<file path="config.mk">
export PLATFORM = ihp-sg13g2
export DESIGN_NAME = mp_add_sequencer
export DESIGN_NICKNAME = d
export VERILOG_FILES = /design/src/rtl/mp_add_sequencer.sv
export SDC_FILE = /design/constraint.sdc
export NUM_CORES = 1
export LEC_CHECK = 0
export BUFFER_PORTS_ARGS = -buffer_cell sg13g2_buf_2
export CAP_MARGIN = 30
export CORE_MARGIN = 18
export CORE_UTILIZATION = 56
export CTS_CLUSTER_DIAMETER = 100
export DETAILED_ROUTE_END_ITERATION = 8
export PLACE_DENSITY = 0.82
export SLEW_MARGIN = 15
export SYNTH_ARGS = -nofsm -noshare
export SYNTH_HDL_FRONTEND = slang
export SYNTH_SLANG_ARGS = --single-unit
</file>
<file path="constraint.sdc">
create_clock -name clk -period 1.6 [get_ports clk]
set_clock_uncertainty 0.2 [all_clocks]
set_input_delay 0 -clock clk [delete_from_list [all_inputs] [get_ports clk]]
set_output_delay 0 -clock clk [all_outputs]
set_load 0.01 [all_outputs]
</file>
<file path="src/rtl/mp_add_sequencer.sv">
// Multi-precision add controller: streams WORDS 16-bit limbs, LS limb first,
// through an external 16-bit ripple adder and assembles the wide sum, carry and overflow.
module mp_add_sequencer #(
    parameter int WORDS = 4
) (
    input  logic                  clk,
    input  logic                  rst,
    input  logic                  start,
    input  logic [16*WORDS-1:0]   op_a,
    input  logic [16*WORDS-1:0]   op_b,
    input  logic                  cin,
    output logic [15:0]           add_a,
    output logic [15:0]           add_b,
    output logic                  add_cin,
    input  logic [15:0]           add_sum,
    input  logic [3:0]            add_cout,
    output logic [16*WORDS-1:0]   result,
    output logic                  cout,
    output logic                  ovf,
    output logic                  busy,
    output logic                  done
);
    localparam int W  = 16 * WORDS;
    localparam int IW = (WORDS > 1) ? $clog2(WORDS) : 1;

    typedef enum logic [1:0] {
        ST_IDLE = 2'b00,
        ST_RUN  = 2'b01,
        ST_DONE = 2'b10
    } state_t;

    state_t          state_r;
    state_t          state_s;
    logic [IW-1:0]   idx_r;
    logic [W-1:0]    a_r;
    logic [W-1:0]    b_r;
    logic [W-1:0]    work_r;
    logic [W-1:0]    work_s;
    logic [W-1:0]    result_r;
    logic            carry_r;
    logic            cout_r;
    logic            ovf_r;
    logic            busy_r;
    logic            done_r;
    logic            last_s;
    logic            ovf_s;
    logic [15:0]     limb_a_s;
    logic [15:0]     limb_b_s;
    logic [15:0]     add_a_s;
    logic [15:0]     add_b_s;
    logic            add_cin_s;
    logic            unused_cout_s;

    // Only the top group carry chains between limbs.
    assign unused_cout_s = ^add_cout[2:0];

    assign last_s = (idx_r == IW'(WORDS - 1));
    assign ovf_s  = (a_r[W-1] == b_r[W-1]) && (add_sum[15] != a_r[W-1]);

    // Current limb selection and the working value with this cycle's limb merged in.
    always_comb begin
        limb_a_s = a_r[{idx_r, 4'b0000} +: 16];
        limb_b_s = b_r[{idx_r, 4'b0000} +: 16];
        work_s   = work_r;
        work_s[{idx_r, 4'b0000} +: 16] = add_sum;
    end

    // State register.
    always_ff @(posedge clk) begin
        if (rst) begin
            state_r <= ST_IDLE;
        end else begin
            state_r <= state_s;
        end
    end

    // Next-state logic.
    always_comb begin
        state_s = state_r;
        case (state_r)
            ST_IDLE: begin
                if (start) begin
                    state_s = ST_RUN;
                end else begin
                    state_s = ST_IDLE;
                end
            end
            ST_RUN: begin
                if (last_s) begin
                    state_s = ST_DONE;
                end else begin
                    state_s = ST_RUN;
                end
            end
            ST_DONE: state_s = ST_IDLE;
            default: state_s = ST_IDLE;
        endcase
    end

    // Adder drive: limbs only while running, otherwise held at zero.
    always_comb begin
        add_a_s   = 16'h0000;
        add_b_s   = 16'h0000;
        add_cin_s = 1'b0;
        case (state_r)
            ST_RUN: begin
                add_a_s   = limb_a_s;
                add_b_s   = limb_b_s;
                add_cin_s = carry_r;
            end
            default: begin
                add_a_s   = 16'h0000;
                add_b_s   = 16'h0000;
                add_cin_s = 1'b0;
            end
        endcase
    end

    // Operand capture, limb accumulation, carry chaining and registered results.
    always_ff @(posedge clk) begin
        if (rst) begin
            idx_r    <= '0;
            a_r      <= '0;
            b_r      <= '0;
            work_r   <= '0;
            carry_r  <= 1'b0;
            result_r <= '0;
            cout_r   <= 1'b0;
            ovf_r    <= 1'b0;
            busy_r   <= 1'b0;
            done_r   <= 1'b0;
        end else begin
            busy_r <= (state_s == ST_RUN);
            done_r <= (state_s == ST_DONE);
            case (state_r)
                ST_IDLE: begin
                    if (start) begin
                        a_r     <= op_a;
                        b_r     <= op_b;
                        carry_r <= cin;
                        idx_r   <= '0;
                        work_r  <= '0;
                    end
                end
                ST_RUN: begin
                    work_r  <= work_s;
                    carry_r <= add_cout[3];
                    idx_r   <= idx_r + IW'(1);
                    if (last_s) begin
                        result_r <= work_s;
                        cout_r   <= add_cout[3];
                        ovf_r    <= ovf_s;
                    end
                end
                default: ;
            endcase
        end
    end

    assign add_a   = add_a_s;
    assign add_b   = add_b_s;
    assign add_cin = add_cin_s;
    assign result  = result_r;
    assign cout    = cout_r;
    assign ovf     = ovf_r;
    assign busy    = busy_r;
    assign done    = done_r;

endmodule
</file>
Yosys cells after proc, flatten, opt, wreduce, memory -nomap -nowiden
Cells that the tools add are included.
{"block": "word_totals", "regBits": 265, "in_bits": 152, "elab_cells": 43}
{"block": "classes", "add_sub_neg": 2, "n_eq_ne": 7, "n_shift": 4, "mux": 13, "n_reduce_logical": 6}
{"cell": "64-bit one-hot mux with 2 select lines", "n": 1}
{"cell": "64-bit by 7-bit indexed part select with 16-bit output", "n": 2}
{"cell": "64-bit bitwise mux", "n": 1}
{"cell": "64-bit two-way mux", "n": 1}
{"cell": "16-bit by 8-bit variable shift with 64-bit output, first input constant", "n": 1}
{"cell": "16-bit by 8-bit indexed part select with 64-bit output", "n": 1}
{"cell": "16-bit two-way mux", "n": 2}
{"cell": "6-bit negation with 8-bit output", "n": 1}
{"cell": "2-bit one-hot mux with 2 select lines", "n": 2}
{"cell": "2-bit AND reduction", "n": 3}
{"cell": "2-bit by 1-bit == test with 1-bit output, second input constant", "n": 2}
{"cell": "2-bit == test, second input constant", "n": 2}
{"cell": "2-bit two-way mux", "n": 2}
{"cell": "1-bit two-way mux", "n": 3}
{"cell": "2-bit by 1-bit adder with 2-bit output, second input constant", "n": 1}
{"cell": "2-bit zero test", "n": 1}
{"cell": "2-bit != test, second input constant", "n": 1}
{"cell": "1-bit one-hot mux with 2 select lines", "n": 1}
{"cell": "2-bit nonzero test", "n": 1}
{"cell": "1-bit == test", "n": 1}
{"cell": "1-bit logical AND", "n": 1}
{"cell": "1-bit != test", "n": 1}

Logic depth before layout (Yosys ltp)
{"block": "logic_depth", "word_depth": 4, "ltp_mapped": 9}

Worst setup path after synthesis
No wires, ideal clock.
{"block": "synth_path", "path_kind": "flip-flop to flip-flop", "startpoint": "register state_r[0]", "endpoint": "register result_r[14] (netlist: result[14])", "setup_time_ps": 128, "t_arrival_ps": 936, "required_ps": 1272, "setup_slack_ps": 336, "stages_incl_launch_ff": 10, "path_buffers": 5, "period_less_slack_ps": 1264, "path_cell_list": "dfrbpq_1 buf_8 nor2b_2 buf_8 and2_2 buf_8 buf_16 buf_16 nand2_2 a21oi_2"}
{"block": "synth_between", "elab_chain_cells": 2}
{"element": "from (decl)", "line": "32", "text": "state_t state_r;"}
{"element": "from (signal assigned)", "line": "73", "text": "state_r <= state_s;"}
{"element": "2-bit by 1-bit == test with 1-bit output", "line": "135", "text": "case (state_r)"}
{"element": "2-bit AND reduction (no line)"}
{"element": "to (signal assigned)", "line": "150", "text": "result_r <= work_s;"}
{"element": "to (decl)", "line": "39", "text": "logic [W-1:0] result_r;"}
Every way passes these cells.
A chain may end at the register's enable or synchronous reset.

Worst setup path in the final report
{"block": "layout_path", "startpoint": "register state_r[1]", "endpoint": "register b_r[5]"}
{"block": "layout_between", "elab_chain_cells": 2}
{"element": "2-bit zero test", "line": "135"}
{"element": "2-bit AND reduction (no line)"}
{"element": "to (signal assigned)", "line": "139", "text": "b_r <= op_b;"}
{"element": "to (decl)", "line": "36", "text": "logic [W-1:0] b_r;"}
Every way passes these cells.

==> impl_metrics.csv <==
group,metric,value,unit
global_route,grt_start_max_net_pins,9,
final_layout,diodes,0,
clock_network,cts_sinks,247,
final_layout,fin_util,0.759,
job,drv_cap,0,
global_route,grt_first_pass_wirelength,79.8,mm
outcome,status,"complete, no violations",
worst_setup_path,path_class,"reg -> reg",
worst_setup_path,reg2reg_slack,0.07,ns
logic_synthesis,synth_cell_type_count,25,
final_layout,final_nets,2040,
clock_network,numCtsBuffers,40,
global_route,antenna_found_initial,0,
placed_design,hpwlAfterDp,36.8,mm
sta,holdWs,0.0554,ns
sta,finalSetupViolCount,0,
sta,slew_viol_final,0,
worst_setup_path,critPathLaunch,"state_r[1]",
floorplan,core_region_area,40500,um2
worst_setup_path,r2r_cells,6,
final_layout,drive_gt1_frac,0.354,
drt,metal3_length,21.0,mm
worst_setup_path,start_kind,"flip-flop",
logic_synthesis,netlist_area,23000,um2
min_path,hold_start,"op_b[53]",
drt,firstDrtPassIters,5,
sta,rsz0062_at_grt,"no",
power_and_ir_drop,powerDensity,494,nW/um2
drt,dr_wl_metal4,2.06,mm
power_and_ir_drop,cellLeakagePower,887,nW
logic_synthesis,synth.avg_cell_area,20.2,um2
worst_setup_path,critPathRequiredTime,1.57,ns
clock_network,cts_buffer_depth,3,
sta,hold_viol,0,
drt,wl_metal2,29.7,mm
sta,drv_fanout,0,
floorplan,dieArea,57000,um2
drt,vias,10500,
worst_setup_path,reg2reg_to,"b_r[5]",
global_route,grt_use_total,0.120,
sta,period_share,0.956,
floorplan,start_util,0.568,
drt,ant_nets,0,
worst_setup_path,r2r-start,"state_r[1]",
logic_synthesis,yosys_warnings,1,
drt,avgRoutedWirePerCell,28.0,um
floorplan,ios,253,
placed_design,dp_slack,0.142,ns
logic_synthesis,synth.top_cells.by_area,"dfrbpq_1 (53%), a21oi_2 (8.8%), nand2_2 (8.5%)",
min_path,whs_path_depth,4,
global_route,grt.overflow.total,0,
clock_network,cts_root_buf,"buf_8",
clock_network,ctsHtreeMaxLevel,3,
sta,setup_tns,0,ns
drt,remaining_drc_errors,0,
logic_synthesis,ys_seq_elements,247,
sta,slew-limit-headroom,0.850,
power_and_ir_drop,peakVddDrop,9.42,mV
placed_design,dp_cells,1689,
clock_network,clk_pin_slew_worst_paths,0.03,ns
worst_setup_path,crit_fanout,8,
sta,fmax,654,MHz
floorplan,tap_cells,0,
logic_synthesis,synthDominantCellAreaShare,0.526,
placed_design,portBuffers,249,
sta,worst_pin_slew,0.377,ns
logic_synthesis,ys_seq_area_frac,0.526,
logic_synthesis,synth_area_leader_cell,"dfrbpq_1",
min_path,hold_class,"in -> reg",
drt,drt-total-wl,52.8,mm
final_layout,fin_cells,1888,
worst_setup_path,worstSetupEndpointType,"flip-flop",
floorplan,core.rowCount,53,
sta,final.setup.worst_slack,0.0699,ns
floorplan,die_w,239,um
final_layout,synthToLayoutAreaGrowth,33.6,%
drt,detail_route.iter0.violations,790,
min_path,hold_end,"b_r[53]",
floorplan,die_y,239,um
worst_setup_path,cp.arrival,1.50,ns
placed_design,gp_congestion,0.572,
drt,vias_per_cell,5.55,
clock_network,tritoncts,"built",
logic_synthesis,netlist_instances,1141,
clock_network,clk_latency,0.29,ns
sta,fin_crit,1.53,ns
global_route,grt_pass1_vias,10800,
==> power breakdown <==
part           internal, W  switching (W)
logic             0.000682       0.000679
registers          0.00864      0.0000852
clock network      0.00332        0.00177
total               0.0126        0.00253
==> routing by layer <==
| metal | global-route usage | up-vias | part of all wire |
|---|---|---|---|
| Metal1 | - | 5301 | - |
| Metal2 | 0.329 | 4865 | 0.56 |
| Metal3 | 0.166 | 302 | 0.40 |
| Metal4 | 0.00417 | 2 | 0.039 |
| Metal5 | 0 | - | 0.00019 |
==> cell type report <==
| class | count | area [um2] |
|---|---|---|
| clock buffer | 41 | 1660 |
| clock inverter | 1 | 5.44 |
| fill | 1528 | 9750 |
| inverter | 2 | 10.9 |
| multi-input combinational | 791 | 9010 |
| sequential | 247 | 12100 |
| tie | 247 | 1790 |
| timing repair buffer | 559 | 6150 |
==> timing repair <==
item | in CTS | in global routing
hold buffers | 155 | 0
endpoints found under the hold margin | 199 | 0
pin swaps | 0 | 1
setup buffers | 0 | 2
resized for setup | 7 | 9
setup endpoints to repair | 33 | 39
==> state kept, by name (all words and copies together), names as in the netlist <==
signal	flops
cout	1
idx_r	2
ovf	1
state_r	2
a_r	64
carry_r	1
b_r	64
result	64
work_r	48
==> worst max path at each step <==
stage            endpoint  slack, ns  cells after the start
2_1_floorplan  result[14]       0.34                      9
3_3_place_gp    add_b[10]       0.17                      5
3_5_place_dp      a_r[56]       0.14                      7
4_1_cts          add_b[0]      -0.03                      5
5_1_grt            b_r[5]      0.008                      6
6_report           b_r[5]       0.07                      6
==> synth_stat cells (all sizes together) <==
cell type,instances
a21oi,196
a221oi,2
a22oi,4
and2,36
buf,100
dfrbpq,247
inv,2
mux4,32
nand2,392
nand2b,19
nand3b,48
nor2,6
nor2b,5
nor3,1
o21ai,50
tiehi,1
==> placed cells by master (no fill, tap or decap), drive strengths merged <==
cell / Yosys / final
buf: 100 / 445
nand2: 392 / 392
dfrbpq: 247 / 247
tiehi: 1 / 247
a21oi: 196 / 196
dlygate4sd3: 0 / 155
o21ai: 50 / 50
nand3b: 48 / 48
and2: 36 / 36
mux4: 32 / 32
nand2b: 19 / 19
nor2: 6 / 6
nor2b: 5 / 5
a22oi: 4 / 4
inv: 2 / 3
a221oi: 2 / 2
nor3: 1 / 1
==> critical path, cell delays in order (launching register included) <==
cell	delay, ns
dfrbpq_1	0.23
nor2_2	0.12
and2_2	0.14
buf_2	0.15
nand2_1	0.10
dlygate4sd3_1	0.41
a21oi_1	0.06
==> cells by family after synthesis <==
family | synth area share
other | 0.000316
AO/OA/AOI/OAI | 0.133
AND/OR/NAND/NOR | 0.205
buffers and inverters | 0.0820
flip-flops | 0.526
multiplexers | 0.0530
==> per-stage QoR <==
step	total power (W)	cell area (um2)
after floorplan	0.00960	24800
after global placement	0.00981	26500
after detailed placement	0.00984	26500
after CTS	0.0151	30700
after global routing	0.0155	30700
final	0.0152	30700
Power figures use the tool's default switching activity.
